[src/rtl/j1_io_pkg.sv]
// Shared definitions for the j1 I/O responder: address map, status bit layout
// and the UART engine state encoding used by both TX and RX.
package j1_io_pkg;

  localparam logic [15:0] IO_LEDS      = 16'h0000;
  localparam logic [15:0] IO_UART_DATA = 16'h0001;
  localparam logic [15:0] IO_UART_STAT = 16'h0002;
  localparam logic [15:0] IO_TICKS     = 16'h0003;

  localparam int STAT_TX_BUSY    = 0;
  localparam int STAT_RX_VALID   = 1;
  localparam int STAT_RX_OVERRUN = 2;

  typedef enum logic [1:0] {
    UART_IDLE,
    UART_START,
    UART_DATA,
    UART_STOP
  } uart_state_e;

endpackage

[src/rtl/j1_uart.sv]
// 8N1 UART: transmit engine, receive engine with a 2-flop input synchroniser.
// rx_done pulses for one cycle with rx_data valid when a well-framed byte lands.
module j1_uart
  import j1_io_pkg::*;
#(
  parameter int CLKS_PER_BIT = 104
) (
  input  logic       clk,
  input  logic       resetq,
  input  logic       tx_start,
  input  logic [7:0] tx_data,
  output logic       tx_busy,
  output logic       rx_done,
  output logic [7:0] rx_data,
  input  logic       uart_rx,
  output logic       uart_tx
);

  localparam int CW = (CLKS_PER_BIT > 2) ? $clog2(CLKS_PER_BIT) : 1;
  localparam logic [CW-1:0] LAST      = CW'(CLKS_PER_BIT - 1);
  localparam logic [CW-1:0] HALF_LAST = CW'(CLKS_PER_BIT / 2 - 1);

  uart_state_e   tx_state_q;
  logic [CW-1:0] tx_cnt_q;
  logic [2:0]    tx_idx_q;
  logic [7:0]    tx_shift_q;
  logic          uart_tx_q;

  uart_state_e   rx_state_q;
  logic [CW-1:0] rx_cnt_q;
  logic [2:0]    rx_idx_q;
  logic [7:0]    rx_shift_q;
  logic [7:0]    rx_data_q;
  logic          rx_done_q;
  logic          rx_s1_q;
  logic          rx_s2_q;

  always_ff @(posedge clk or negedge resetq) begin
    if (!resetq) begin
      tx_state_q <= UART_IDLE;
      tx_cnt_q   <= '0;
      tx_idx_q   <= '0;
      tx_shift_q <= '0;
      uart_tx_q  <= 1'b1;
    end else begin
      case (tx_state_q)
        UART_IDLE: begin
          if (tx_start) begin
            tx_state_q <= UART_START;
            tx_shift_q <= tx_data;
            tx_cnt_q   <= '0;
            uart_tx_q  <= 1'b0;
          end
        end
        UART_START: begin
          if (tx_cnt_q == LAST) begin
            tx_state_q <= UART_DATA;
            tx_cnt_q   <= '0;
            tx_idx_q   <= '0;
            uart_tx_q  <= tx_shift_q[0];
          end else begin
            tx_cnt_q <= tx_cnt_q + 1'b1;
          end
        end
        UART_DATA: begin
          if (tx_cnt_q == LAST) begin
            tx_cnt_q <= '0;
            if (tx_idx_q == 3'd7) begin
              tx_state_q <= UART_STOP;
              uart_tx_q  <= 1'b1;
            end else begin
              // Shift so the next bit to send always sits at index 1 -> 0.
              tx_idx_q   <= tx_idx_q + 3'd1;
              tx_shift_q <= tx_shift_q >> 1;
              uart_tx_q  <= tx_shift_q[1];
            end
          end else begin
            tx_cnt_q <= tx_cnt_q + 1'b1;
          end
        end
        UART_STOP: begin
          if (tx_cnt_q == LAST) begin
            tx_state_q <= UART_IDLE;
            tx_cnt_q   <= '0;
          end else begin
            tx_cnt_q <= tx_cnt_q + 1'b1;
          end
        end
        default: tx_state_q <= UART_IDLE;
      endcase
    end
  end

  always_ff @(posedge clk or negedge resetq) begin
    if (!resetq) begin
      rx_s1_q    <= 1'b1;
      rx_s2_q    <= 1'b1;
      rx_state_q <= UART_IDLE;
      rx_cnt_q   <= '0;
      rx_idx_q   <= '0;
      rx_shift_q <= '0;
      rx_data_q  <= '0;
      rx_done_q  <= 1'b0;
    end else begin
      rx_s1_q   <= uart_rx;
      rx_s2_q   <= rx_s1_q;
      rx_done_q <= 1'b0;
      case (rx_state_q)
        UART_IDLE: begin
          if (!rx_s2_q) begin
            rx_state_q <= UART_START;
            rx_cnt_q   <= '0;
          end
        end
        UART_START: begin
          // Mid-start-bit recheck rejects short glitches on the line.
          if (rx_cnt_q == HALF_LAST) begin
            rx_cnt_q   <= '0;
            rx_idx_q   <= '0;
            rx_state_q <= rx_s2_q ? UART_IDLE : UART_DATA;
          end else begin
            rx_cnt_q <= rx_cnt_q + 1'b1;
          end
        end
        UART_DATA: begin
          if (rx_cnt_q == LAST) begin
            rx_cnt_q   <= '0;
            rx_shift_q <= {rx_s2_q, rx_shift_q[7:1]};
            if (rx_idx_q == 3'd7) begin
              rx_state_q <= UART_STOP;
            end else begin
              rx_idx_q <= rx_idx_q + 3'd1;
            end
          end else begin
            rx_cnt_q <= rx_cnt_q + 1'b1;
          end
        end
        UART_STOP: begin
          if (rx_cnt_q == LAST) begin
            rx_state_q <= UART_IDLE;
            rx_cnt_q   <= '0;
            if (rx_s2_q) begin
              rx_data_q <= rx_shift_q;
              rx_done_q <= 1'b1;
            end
          end else begin
            rx_cnt_q <= rx_cnt_q + 1'b1;
          end
        end
        default: rx_state_q <= UART_IDLE;
      endcase
    end
  end

  assign tx_busy = (tx_state_q != UART_IDLE);
  assign uart_tx = uart_tx_q;
  assign rx_done = rx_done_q;
  assign rx_data = rx_data_q;

endmodule

[src/rtl/j1_io_responder.sv]
// I/O responder for the j1 core: captures the core's bus one cycle early,
// commits writes the following cycle and serves reads combinationally.
module j1_io_responder
  import j1_io_pkg::*;
#(
  parameter int WIDTH        = 16,
  parameter int CLKS_PER_BIT = 104
) (
  input  logic             clk,
  input  logic             resetq,
  input  logic             io_wr,
  input  logic [15:0]      mem_addr,
  input  logic [WIDTH-1:0] dout,
  output logic [WIDTH-1:0] io_din,
  input  logic             uart_rx,
  output logic             uart_tx,
  output logic [7:0]       leds
);

  logic [15:0]      addr_q, addr_d;
  logic             wr_q, wr_d;
  logic [WIDTH-1:0] data_q, data_d;
  logic [7:0]       leds_q, leds_d;
  logic [15:0]      ticks_q, ticks_d;
  logic [7:0]       rx_byte_q, rx_byte_d;
  logic             rx_valid_q, rx_valid_d;
  logic             rx_overrun_q, rx_overrun_d;

  logic       tx_start;
  logic       tx_busy;
  logic       rx_done;
  logic [7:0] rx_data;

  j1_uart #(
    .CLKS_PER_BIT(CLKS_PER_BIT)
  ) u_uart (
    .clk      (clk),
    .resetq   (resetq),
    .tx_start (tx_start),
    .tx_data  (data_q[7:0]),
    .tx_busy  (tx_busy),
    .rx_done  (rx_done),
    .rx_data  (rx_data),
    .uart_rx  (uart_rx),
    .uart_tx  (uart_tx)
  );

  always_comb begin
    addr_d       = mem_addr;
    wr_d         = io_wr;
    data_d       = dout;
    leds_d       = leds_q;
    ticks_d      = ticks_q + 16'd1;
    rx_byte_d    = rx_byte_q;
    rx_valid_d   = rx_valid_q;
    rx_overrun_d = rx_overrun_q;
    tx_start     = 1'b0;
    if (wr_q) begin
      case (addr_q)
        IO_LEDS:      leds_d = data_q[7:0];
        IO_UART_DATA: tx_start = !tx_busy;
        IO_UART_STAT: begin
          rx_valid_d   = 1'b0;
          rx_overrun_d = 1'b0;
        end
        IO_TICKS:     ticks_d = data_q[15:0];
        default:      ;
      endcase
    end
    // A landing byte overrides a same-cycle status clear.
    if (rx_done) begin
      rx_byte_d    = rx_data;
      rx_valid_d   = 1'b1;
      rx_overrun_d = rx_valid_q;
    end
  end

  always_ff @(posedge clk or negedge resetq) begin
    if (!resetq) begin
      addr_q       <= '0;
      wr_q         <= 1'b0;
      data_q       <= '0;
      leds_q       <= '0;
      ticks_q      <= '0;
      rx_byte_q    <= '0;
      rx_valid_q   <= 1'b0;
      rx_overrun_q <= 1'b0;
    end else begin
      addr_q       <= addr_d;
      wr_q         <= wr_d;
      data_q       <= data_d;
      leds_q       <= leds_d;
      ticks_q      <= ticks_d;
      rx_byte_q    <= rx_byte_d;
      rx_valid_q   <= rx_valid_d;
      rx_overrun_q <= rx_overrun_d;
    end
  end

  always_comb begin
    io_din = '0;
    case (addr_q)
      IO_LEDS:      io_din = WIDTH'(leds_q);
      IO_UART_DATA: io_din = WIDTH'(rx_byte_q);
      IO_UART_STAT: begin
        io_din[STAT_TX_BUSY]    = tx_busy;
        io_din[STAT_RX_VALID]   = rx_valid_q;
        io_din[STAT_RX_OVERRUN] = rx_overrun_q;
      end
      IO_TICKS:     io_din = WIDTH'(ticks_q);
      default:      io_din = '0;
    endcase
  end

  assign leds = leds_q;

endmodule
[config.mk]
export PLATFORM = ihp-sg13g2
export DESIGN_NAME = j1_io_responder
export DESIGN_NICKNAME = d
export VERILOG_FILES = /design/src/rtl/j1_io_pkg.sv /design/src/rtl/j1_uart.sv /design/src/rtl/j1_io_responder.sv
export SDC_FILE = /design/constraint.sdc
export NUM_CORES = 1
export LEC_CHECK = 0
export BUFFER_PORTS_ARGS = -buffer_cell sg13g2_buf_2
export CORE_ASPECT_RATIO = 1.4
export CORE_MARGIN = 20
export CORE_UTILIZATION = 45
export CTS_CLUSTER_DIAMETER = 120
export CTS_CLUSTER_SIZE = 6
export DETAILED_ROUTE_END_ITERATION = 10
export GPL_ROUTABILITY_DRIVEN = 0
export GPL_TIMING_DRIVEN = 1
export HOLD_SLACK_MARGIN = 0.05
export PLACE_DENSITY = 0.69
export REMOVE_ABC_BUFFERS = 1
export SETUP_SLACK_MARGIN = 0.5
export SLEW_MARGIN = 30
export SYNTH_ARGS = -nofsm -noshare
export SYNTH_HDL_FRONTEND = slang
export SYNTH_SLANG_ARGS = --single-unit
[constraint.sdc]
create_clock -name clk -period 1.3 [get_ports clk]
set_input_delay 0.26 -clock clk [delete_from_list [all_inputs] [get_ports clk]]
set_output_delay 0.26 -clock clk [all_outputs]
set_load 0.03 [all_outputs]
==> results of run 1 <==
-- Yosys cell counts --
master	instances
buf_8	8
and2_1	16
buf_4	3
inv_2	1
or4_1	1
a21o_1	4
a21oi_1	28
xnor2_1	12
and3_1	2
nand2b_1	2
mux2_1	48
o21ai_1	24
a21oi_2	1
xor2_1	8
nand3b_1	2
inv_1	11
or2_1	3
nand2_2	3
nand4_1	6
or3_2	1
nor4_1	2
nor4_2	4
nor2b_1	2
and4_1	5
a22oi_1	16
nor3_1	11
a221oi_1	3
buf_2	8
nor3_2	1
nand3_1	18
buf_1	11
nand2_1	35
nor2_1	39
dfrbpq_1	119
-- state kept, by name, indices dropped and copies added (netlist names), 7 cells and up --
name	count
addr_q	16
data_q	16
leds	8
rx_byte_q	8
ticks_q	16
u_uart.rx_cnt_q	7
u_uart.rx_data	8
u_uart.rx_shift_q	8
u_uart.tx_cnt_q	7
u_uart.tx_shift_q	8
-- metal layers --
metal,vias to the layer above,wire (um)
Metal4,0,926
Metal1,2201,-
Metal5,-,0
Metal3,122,6946
Metal2,1919,11290
-- worst max-delay path, stage by stage (launching register included) --
cell and delay (ps):
dfrbpq_1 170, nor4_2 160, and4_2 210, and3_1 150
buf_8 110, buf_16 80, and2_2 110, buf_8 80
-- metrics by stage --
| step | power, W | utilization |
|---|---|---|
| floorplan | 0.005654 | - |
| global placement | 0.005866 | 0.5063 |
| detailed placement | 0.005894 | 0.5063 |
| CTS | 0.01128 | 0.6739 |
| global route | 0.01169 | 0.6864 |
| finish | 0.01137 | 0.6864 |
-- cells by family after synthesis --
logic type	Yosys count	synth area share
buffers and inverters	42	0.04715
and+or+nand+nor	153	0.1445
muxes	48	0.09090
DFF	119	0.6084
AOI/OAI and AO/OA	76	0.07871
xor gates and xnor gates	20	0.03030
-- where the power goes --
group	switching (W)	internal (W)
combinational	0.000393	0.000508
sequential	0.000159	0.00524
clock	0.00141	0.00366
total	0.00196	0.00941
-- worst max path at each step --
stage                             end  slack, ps  cells past startpoint
after floorplan           ticks_q[10]       -520                      4
after global placement      io_din[9]        -80                      7
after detailed placement    io_din[1]       -110                      7
after CTS                  io_din[10]       -460                      7
after global routing        io_din[1]       -510                      7
final                      io_din[10]       -390                      7
-- placed cells by master, fill, tap and decap left out --
master	count
buf_1	81
xnor2_1	12
a21oi_2	15
a22oi_1	16
inv_2	2
xor2_1	8
or3_2	1
buf_16	22
nand3_1	18
nand2b_1	2
nor3_1	4
nand3b_1	2
nand2_2	15
and2_1	12
buf_2	58
and3_1	2
nand4_1	6
dfrbpq_1	99
buf_8	75
a21o_1	4
and2_2	4
dfrbpq_2	20
and4_2	2
buf_4	2
mux2_1	48
a21oi_1	14
or4_1	1
dlygate4sd3_1	34
nor2b_1	2
inv_1	19
a221oi_1	3
nor2_2	21
or2_1	3
nor4_2	6
nor3_2	8
and4_1	3
o21ai_1	24
nor2_1	18
nand2_1	23
-- timing repair --
| item | in CTS | in global routing |
|---|---|---|
| hold endpoints to repair | 34 | 0 |
| pin swaps | 50 | 30 |
| setup buffers | 50 | 13 |
| gates resized for setup | 160 | 34 |
| setup endpoints to repair | 101 | 104 |
| hold buffers | 34 | 0 |
-- area by class of cell --
type	count	area, um2	share of cell area
clock inverter	9	48.99	0.003492
timing repair buffer	223	2961	0.2111
clock buffer	49	1504	0.1072
multi-input combinational	297	3580	0.2552
sequential	119	5866	0.4181
inverter	12	68.95	0.004915
==> summary.md, run 1 <==
| Metric | Value |
|---|---|
| Hold Path Depth | 0 |
| FP Rows | 44 |
| Gate Count Post-Synth | 458 |
| Hold path start | u_uart.rx_s1_q |
| Violated checks | fanout limit, setup timing |
| Layout fillers | 837 |
| Post-synth top area share | 0.6084 |
| Clock slew at reported path FFs | 20 ps |
| Setup WS post-layout | -393.5 ps |
| Clock Skew | 8.172 ps |
| Worst VDD drop | 0.01347 V |
| Sequential fraction of the synthesis area | 0.6084 |
| Clock latency on the worst-skew pair | 360 ps |
| Initial antenna violation count | 0 |
| Crit path capture type | primary output |
| GRT Resource Usage Total | 0.07547 |
| Power density cells | 810.5 nW/um2 |
| Synthesis warning total | 1 |
| Pins Over Slew Limit | 0 |
| Reg-to-Reg End | u_uart.tx_shift_q[7] |
| Final ANT Viol Nets | 0 |
| Clk sink count | 119 |
| Critical Path Start Type | register |
| Synth area leader | dfrbpq_1 |
| CP max FO | 8 |
| #FFs+latches synth | 119 |
| Vias/cell | 5.983 |
| Global-route wire length before repair | 29.58 mm |
| R2r setup slk | -110 ps |
| # Max-Cap Violations | 0 |
| Final #Nets | 738 |
| Worst Reg-to-Reg Cells | 10 |
| Placed inst area | 10350 um2 |
| Final setup fails | 33 |
| WHS Endpoint | u_uart.rx_s2_q |
| Run status | finished, violations left |
| GR Layer Usage Metal4 | 0.002986 |
| Routed via count | 4242 |
| Max-fanout violation count | 1 |
| Port buffer count | 60 |
| WL per Instance | 27.03 um |
| Distinct cell type count after synthesis | 34 |
| Critical setup path kind | register to primary output |
| WL final | 19.16 mm |
| Crit path time final | 1694 ps |
| Required time of the critical path | 1040 ps |
| Initial core utilization | 0.4688 |
| Layout area overhead | 46.41% |
| Die Span Y | 212.7 um |
| CP arrival | 1430 ps |
| Worst setup startpoint | addr_q[11] |
| Worst slew pin tran | 220.8 ps |
| RSZ-0062 raised after global routing | yes |
| Initial DRC Count | 291 |
| First drt pass iteration count | 4 |
| Pre-CTS WS | -105.1 ps |
| Finished Cell Area | 14030 um2 |
| Share of cells above drive strength 1 | 0.3540 |
| Placed Cells incl. Taps | 554 |
| Final count of hold timing violations | 0 |
| IO Count | 61 |
| Leakage | 556.3 nW |
| Slew headroom | 0.9120 |
| Tap Cells | 0 |
| CTS Buf Count | 49 |
| Finished Layout Cells | 709 |
| Setup TNS | -7167 ps |
| Fin crit share | 1.303 |
| RR Startpoint | addr_q[11] |
| Die W | 163.3 um |
| Hold Crit Class | register to register |
| Longest Clk Path Bufs | 3 |
| CTS tree | built |
| Antenna cells | 0 |
| Synthesized cell area | 9582 um2 |
| Max Clk Rate | 0.5905 GHz |
| Top cells by area, synth | dfrbpq_1 61%, mux2_1 9.1%, nor2_1 3.0% |
| Root Buffer | buf_8 |
| Core region area | 20440 um2 |
| Top Usage Layer GRT | Metal2 |
| Die area | 34730 um2 |
| WHS | 191.6 ps |
| Metal3 Use GR | 0.09761 |
| Grt ovf | 0 |
| DRC errors left | 0 |
| Largest net degree at the start of global routing | 17 |
| Avg Cell Area, Syn | 20.92 um2 |
| Vias in the first global route | 4414 |
| Htree depth | 5 |
| GR Layer Usage Metal2 | 0.2149 |
| DP HPWL | 11.84 mm |
(Power assumes the default switching activity.)
==> run 2, diff against run 1 <==
--- a/config.mk
+++ b/config.mk
@@ -5,17 +5,18 @@
 export SDC_FILE = /design/constraint.sdc
 export NUM_CORES = 1
 export LEC_CHECK = 0
+export ABC_AREA = 1
 export BUFFER_PORTS_ARGS = -buffer_cell sg13g2_buf_2
 export CORE_ASPECT_RATIO = 1.4
 export CORE_MARGIN = 20
-export CORE_UTILIZATION = 45
+export CORE_UTILIZATION = 30
 export CTS_CLUSTER_DIAMETER = 120
 export CTS_CLUSTER_SIZE = 6
 export DETAILED_ROUTE_END_ITERATION = 10
 export GPL_ROUTABILITY_DRIVEN = 0
 export GPL_TIMING_DRIVEN = 1
 export HOLD_SLACK_MARGIN = 0.05
-export PLACE_DENSITY = 0.69
+export PLACE_DENSITY = 0.5
 export REMOVE_ABC_BUFFERS = 1
 export SETUP_SLACK_MARGIN = 0.5
 export SLEW_MARGIN = 30
==> summary.md, run 2 <==
| Metric | Value |
|---|---|
| Layout fillers | 1687 (+100%) |
| CTS Buf Count | 49 (unchanged) |
| Commonest non-fill, non-tap cell in the layout | dfrbpq_1 |
| Initial antenna violation count | 0 (unchanged) |
| R2r setup slk | -110 ps (about the same) |
| Fin crit share | 1.322 (+0.01974) |
| Most frequent cells in the layout | 98 x dfrbpq_1, 90 x buf_1, 75 x buf_8 |
| DRC errors left | 0 (unchanged) |
| Simple-gate share of the synthesized area | 0.1617 (+0.01717) |
| Crit path capture type | primary output |
| Run status | finished, violations left |
| Crit path cell chain | or4_1 -> nor4_2 -> nand2_2 -> buf_8 -> buf_16 -> o21ai_1 -> buf_2 |
| Int Power | 0.009626 W (+2.3%) |
| Slew headroom | 0.8862 (-0.02578) |
| Final count of hold timing violations | 0 (unchanged) |
| Grt ovf | 0 (unchanged) |
| Commonest cells in the netlist | 119 x dfrbpq_1, 79 x nand2_1, 76 x inv_1, 58 x o21ai_1, 44 x nor2_1 |
| Pre-CTS WS | -191.1 ps (-85.97 ps) |
| DP HPWL | 13.44 mm (+14%) |
| Port buffer count | 60 (unchanged) |
| Comb pwr share | 0.107 (+0.028) |
| Vias/cell | 5.571 (-6.9%) |
| Longest Clk Path Bufs | 3 (unchanged) |
| Max Clk Rate | 0.5817 GHz (-1.5%) |
| CP arrival | 1460 ps (+30 ps) |
| Distinct cell type count after synthesis | 26 (-24%) |
| Required time of the critical path | 1040 ps (about the same) |
| CP max FO | 3 (-5) |
| Clock slew at reported path FFs | 20 ps (about the same) |
| First drt pass iteration count | 4 (unchanged) |
| Vias in the first global route | 4468 (+1.2%) |
| Metal3 WL post-DR | 7.211 mm (+3.8%) |
| Routed via count | 4379 (+3.2%) |
| Clock Power Share | 0.427 (-0.019) |
| GRT Resource Usage Total | 0.05669 (-0.01878) |
| Initial core utilization | 0.3093 (-0.1595) |
| Share of cells above drive strength 1 | 0.3448 (-0.009236) |
| Core region area | 29430 um2 (+44%) |
| WL per Instance | 24.40 um (-9.7%) |
| Finished Layout Cells | 786 (+11%) |
| Root Buffer | buf_8 |
| Critical setup path kind | register to primary output |
| WHS | 164.5 ps (-27.05 ps) |
| Violated checks | fanout limit, setup timing |
| Hold Crit Class | input port to async pin |
| WL final | 19.18 mm (about the same) |
| CTS tree | built |
| Final setup fails | 47 (+42%) |
| Clock Skew | 10.12 ps (+1.949 ps) |
| Clock latency on the worst-skew pair | 370 ps (about the same) |
| Power density cells | 863.7 nW/um2 (+6.6%) |
| Sw frac | 0.1928 (+0.02007) |
| Final #Nets | 815 (+10%) |
| Post-layout util | 0.4692 (-0.2172) |
| Placed Cells incl. Taps | 644 (+16%) |
| Mux share of post-synthesis cell area | 0.01993 (-0.07096) |
| Final total power | 0.01193 W (+4.9%) |
| Avg Cell Area, Syn | 17.78 um2 (-15%) |
| Clk sink count | 119 (unchanged) |
| Worst VDD drop | 0.02179 V (+62%) |
| Post-synth top area share | 0.6405 (+0.03201) |
| Max-fanout violation count | 1 (unchanged) |
| Layout area overhead | 51.68% |
| Critical Path Start Type | register |
| Biggest regs | addr_q: 16 flops, data_q: 16 flops, ticks_q: 16 flops |
| Die area | 46080 um2 (+33%) |
| Pins Over Slew Limit | 0 (unchanged) |
| Sequential fraction of the synthesis area | 0.6405 (+0.03201) |
| Xor and xnor area share after synthesis | 0.006379 (-0.02392) |
| Crit path largest cell delay | 230 ps (+20 ps) |
| Crit path time final | 1719 ps (+25.67 ps) |
| #FFs+latches synth | 119 (unchanged) |
| Slowest CP cell | or4_1 |
| Final ANT Viol Nets | 0 (unchanged) |
| Die W | 187.2 um (+15%) |
| FP Rows | 53 (+20%) |
| DR WL Metal4 | 420 um (-55%) |
| Setup WS post-layout | -419.2 ps (-25.67 ps) |
| # Max-Cap Violations | 0 (unchanged) |
| Synthesis warning total | 1 (unchanged) |
| Htree depth | 5 (unchanged) |
| Global-route wire length before repair | 30.18 mm (+2.0%) |
| Most frequent cell after synthesis | dfrbpq_1 |
| Flop pwr share | 0.467 (-0.008) |
| Compound-Gate Fraction of Synth Area | 0.1136 (+0.03485) |
| Main synth FF type | dfrbpq_1 |
| Leakage | 1099 nW (+98%) |
| Top cells by area, synth | dfrbpq_1 64%, nand2_1 6.3%, o21ai_1 5.8% |
| Length of routed wiring on Metal2 | 11.55 mm (+2.2%) |
| Tap Cells | 0 (unchanged) |
| Largest family of logic cells by synthesized area | simple AND/OR/NAND/NOR gates |
| IO Count | 61 (unchanged) |
| Die Span Y | 246.1 um (+16%) |
| Antenna cells | 0 (unchanged) |
| Initial DRC Count | 126 (-57%) |
| Gate Count Post-Synth | 512 (+12%) |
| Synth area leader | dfrbpq_1 |
| Sw Pwr | 0.002299 W (+17%) |
| Worst slew pin tran | 285.4 ps (+64.64 ps) |
| RSZ-0062 raised after global routing | yes |
| Synthesized cell area | 9103 um2 (-5.0%) |
| Largest net degree at the start of global routing | 17 (unchanged) |
## run 2: changes by cell type after synthesis, sizes merged, moves of 5 or more
cell | previous run | this run
and2 | 16 | 5
a21oi | 29 | 36
buf | 30 | 13
nor2 | 39 | 44
xnor2 | 12 | 4
nand2 | 38 | 81
and4 | 5 | 0
xor2 | 8 | 0
o21ai | 24 | 58
mux2 | 48 | 10
inv | 12 | 76
## run 2: cells by family (layout without fill, tap and decap cells)
| logic type | after synthesis | after routing |
|---|---|---|
| AO/OA/AOI/OAI | 110 | 110 |
| XOR/XNOR | 4 | 4 |
| buffers and inverters | 89 | 363 |
| flip-flops | 119 | 119 |
| multiplexers | 10 | 10 |
| AND/OR/NAND/NOR | 180 | 180 |
## run 2: what timing repair did
item                                    in CTS  in global routing
hold buffers                                34                  0
gates cloned                                 0                  0
resized for setup                          139                 58
endpoints found under the hold margin       34                  0
pin swaps                                   25                 26
endpoints found under the setup margin     100                105
setup buffers                               37                 13
## run 2: final timing paths
path,end,startpoint,cells after the start
setup / recovery,io_din[3],addr_q[6],7
hold / removal,rx_byte_q[2],resetq,1
setup reg to reg,ticks_q[4],addr_q[6],10
hold reg to reg,u_uart.rx_s2_q,u_uart.rx_s1_q,0
max in group asynchronous,u_uart.tx_cnt_q[3],resetq,3
min in group clk,u_uart.rx_s2_q,u_uart.rx_s1_q,0
## run 2: final cells by class
class / instances / area (um2) / area share
Clock buffer: 49 / 1504 / 0.1089
Clock inverter: 9 / 48.99 / 0.003548
Inverter: 76 / 453.6 / 0.03285
Multi-Input combinational cell: 304 / 3074 / 0.2226
Sequential cell: 119 / 5868 / 0.4250
Timing Repair Buffer: 229 / 2859 / 0.2071
## run 2: metrics by stage
step                      setup TNS, ps  area [um2]
after floorplan                   -6843        8989
after global placement            -7821       10330
after detailed placement          -6742       10330
after CTS                         -8282       13410
after global routing             -13500       13810
final                             -8028       13810
## run 2: power by group through the flow
stage	logic [W]	clock network (W)	registers, W
detailed placement	0.000945	0	0.00554
CTS	0.00117	0.00515	0.00555
finish	0.00127	0.00509	0.00557
global route	0.00142	0.00536	0.00559
floorplan	0.000594	0	0.00552
global placement	0.000921	0	0.00554
## run 2: critical path: cells and delay by family, from the launching register on
| family | cells | cell delay [ps] |
|---|---|---|
| flip-flops | 1 | 160 |
| AO/OA/AOI/OAI | 1 | 90 |
| AND/OR/NAND/NOR | 3 | 520 |
| buffers and inverters | 3 | 320 |
## run 2: per-layer routing
layer,track usage,part of all wire,vias to the layer above
Metal3,0.07850,0.38,84
Metal5,0,0,-
Metal4,0.001062,0.022,0
Metal2,0.1568,0.60,1973
Metal1,-,-,2322
==> run 3, diff against run 2 <==
--- a/config.mk
+++ b/config.mk
@@ -10,14 +10,13 @@
 export CORE_ASPECT_RATIO = 1.4
 export CORE_MARGIN = 20
 export CORE_UTILIZATION = 30
-export CTS_CLUSTER_DIAMETER = 120
+export CTS_CLUSTER_DIAMETER = 60
 export CTS_CLUSTER_SIZE = 6
 export DETAILED_ROUTE_END_ITERATION = 10
 export GPL_ROUTABILITY_DRIVEN = 0
 export GPL_TIMING_DRIVEN = 1
 export HOLD_SLACK_MARGIN = 0.05
-export PLACE_DENSITY = 0.5
-export REMOVE_ABC_BUFFERS = 1
+export PLACE_DENSITY = 0.49
 export SETUP_SLACK_MARGIN = 0.5
 export SLEW_MARGIN = 30
 export SYNTH_ARGS = -nofsm -noshare
==> constraint.sdc (replaced) <==
create_clock -name clk -period 1.8 [get_ports clk]
set_input_delay 0.36 -clock clk [delete_from_list [all_inputs] [get_ports clk]]
set_output_delay 0.36 -clock clk [all_outputs]
set_load 0.03 [all_outputs]
==> summary.md, run 3 (synthesized netlist as in run 2, its figures left out) <==
| Metric | Value |
|---|---|
| Worst slew pin tran | 264.5 ps (-20.94 ps) |
| Layout area overhead | 39.37% |
| Vias/cell | 5.743 (+3.1%) |
| Biggest regs | addr_q: 16 flops, data_q: 16 flops, ticks_q: 16 flops |
| Setup WS post-layout | -61.59 ps (+357.6 ps) |
| Die W | 187.2 um (unchanged) |
| Critical Path Start Type | register |
| Initial DRC Count | 192 (+52%) |
| Comb pwr share | 0.090 (-0.017) |
| Mapped Nets | 548 |
| Final setup fails | 14 (-70%) |
| Required time of the critical path | 1440 ps (+400 ps) |
| Port buffer count | 60 (unchanged) |
| Finished Layout Cells | 732 (-6.9%) |
| WL per Instance | 25.77 um (+5.6%) |
| Root Buffer | buf_8 |
| Initial core utilization | 0.3093 (unchanged) |
| WL final | 18.86 mm (-1.6%) |
| GRT Resource Usage Total | 0.05423 (-0.002458) |
| Pins Over Slew Limit | 0 (unchanged) |
| CP max FO | 6 (+3) |
| Flop pwr share | 0.475 (+0.008) |
| Crit path buffers/inverters | 3 (unchanged) |
| Critical setup path kind | register to primary output |
| Initial antenna violation count | 0 (unchanged) |
| Worst VDD drop | 0.009856 V (-55%) |
| Finished Cell Area | 12690 um2 (-8.1%) |
| IO Count | 61 (unchanged) |
| RSZ-0062 raised after global routing | yes |
| FP Rows | 53 (unchanged) |
| Core region area | 29430 um2 (unchanged) |
| RR Startpoint | ticks_q[1] |
| Routed via count | 4204 (-4.0%) |
| Leakage | 1137 nW (+3.5%) |
| Die Span Y | 246.1 um (unchanged) |
| DRC errors left | 0 (unchanged) |
| CP delay by family, top | simple AND/OR/NAND/NOR gates |
| Int Power | 0.006845 W (-29%) |
| Clk sink count | 119 (unchanged) |
| Most frequent cells in the layout | 117 x dfrbpq_1, 76 x inv_1, 68 x buf_1 |
| Hold path start | dout[13] |
| Vias in the first global route | 4179 (-6.5%) |
| First drt pass iteration count | 4 (unchanged) |
| Power density cells | 664.8 nW/um2 (-23%) |
| Worst setup startpoint | addr_q[6] |
| Die area | 46080 um2 (unchanged) |
| Run status | finished, violations left |
| Global-route wire length before repair | 28.25 mm (-6.4%) |
| Final ANT Viol Nets | 0 (unchanged) |
| Largest net degree at the start of global routing | 17 (unchanged) |
| Final count of hold timing violations | 0 (unchanged) |
| Tap Cells | 0 (unchanged) |
| Placed Cells incl. Taps | 599 (-7.0%) |
| CTS tree | built |
| Max-fanout violation count | 1 (unchanged) |
| Placed inst area | 9883 um2 (-4.3%) |
| Crit path capture type | primary output |
| Violated checks | fanout limit, setup timing |
| Crit path time final | 1862 ps |
| Antenna cells | 0 (unchanged) |
| Fin crit share | 1.034 |
| DP HPWL | 13.27 mm (-1.3%) |
| CP arrival | 1500 ps (+40 ps) |
| Crit path cell chain | or4_1 -> nor4_2 -> buf_1 -> nand2_2 -> buf_4 -> o21ai_1 -> buf_2 |
| Post-layout util | 0.4311 (-0.03811) |
| Clock slew at reported path FFs | 20 ps (about the same) |
| Clock Power Share | 0.435 (+0.008) |
| Clock Skew | 8.527 ps (-1.594 ps) |
| Sw frac | 0.1883 (-0.004474) |
| Longest Clk Path Bufs | 3 (unchanged) |
| Clock latency on the worst-skew pair | 370 ps (about the same) |
| Hold Crit Class | input port to register |
| Setup TNS | -437.7 ps (+7590 ps) |
| Max Clk Rate | 0.5372 GHz |
| Final #Nets | 760 (-6.7%) |
| Slowest CP cell | or4_1 |
| CTS Buf Count | 49 (unchanged) |
| Commonest non-fill, non-tap cell in the layout | dfrbpq_1 |
| Slew headroom | 0.8945 (+0.008351) |
| Share of cells above drive strength 1 | 0.2719 (-0.07293) |
| Htree depth | 5 (unchanged) |
| Crit path largest cell delay | 250 ps (+20 ps) |
| # Max-Cap Violations | 0 (unchanged) |
| Sw Pwr | 0.001588 W (-31%) |
| Grt ovf | 0 (unchanged) |
## run 3: stage by stage
step / hold WS [ps] / worst slack [ps] / power [W]
5_1_grt: 50.03 / -187.9 / 0.008735
4_1_cts: 50.96 / -79.30 / 0.008346
3_3_place_gp: 188.3 / 249.7 / 0.004617
2_1_floorplan: 183.6 / 445.6 / 0.004421
3_5_place_dp: 192.0 / 204.0 / 0.004631
6_report: 82.00 / -61.59 / 0.008434
## run 3: path summary, 6_finish.rpt
check,to,cells after the start,slack (ps)
setup / recovery,io_din[6],7,-60
min in group asynchronous,u_uart.rx_data[3],1,230
max in group asynchronous,u_uart.tx_cnt_q[6],3,1000
setup reg to reg,ticks_q[6],14,360
hold / removal,data_q[13],1,80
hold reg to reg,u_uart.rx_s2_q,0,200
## run 3: metal layers
layer   routed length [um]  track usage  part of all wire  vias up
Metal1                   -            -                 -     2213
Metal2               11160       0.1474              0.59     1900
Metal3                7120      0.07569              0.38       87
Metal4                 561     0.002799             0.030        4
Metal5                  19            0            0.0010        -
## run 3: final cells by class
class                           instances  area (um2)
Clock buffer                           50        1511
Clock inverter                          9       48.99
Fill cell                            1776       16740
Inverter                               76       437.3
Multi-Input combinational cell        304        2983
Sequential cell                       119        5833
Timing Repair Buffer                  174        1872
## run 3: timing repair
item                       4_1_cts  5_1_grt
hold buffers                     2       22
cloned                           0        0
setup buffers                   26       24
hold endpoints to repair         2       22
resized for setup               51       48
pin swaps                       12        8
setup endpoints to repair       62       66
## run 3: power by group through the flow
stage / Combinational, W / Clock [W] / Sequential, W
final: 0.000760 / 0.00367 / 0.00400
after global routing: 0.000848 / 0.00387 / 0.00402
after CTS: 0.000634 / 0.00372 / 0.00399
after detailed placement: 0.000615 / 0 / 0.00402
after global placement: 0.000605 / 0 / 0.00401
after floorplan: 0.000432 / 0 / 0.00399
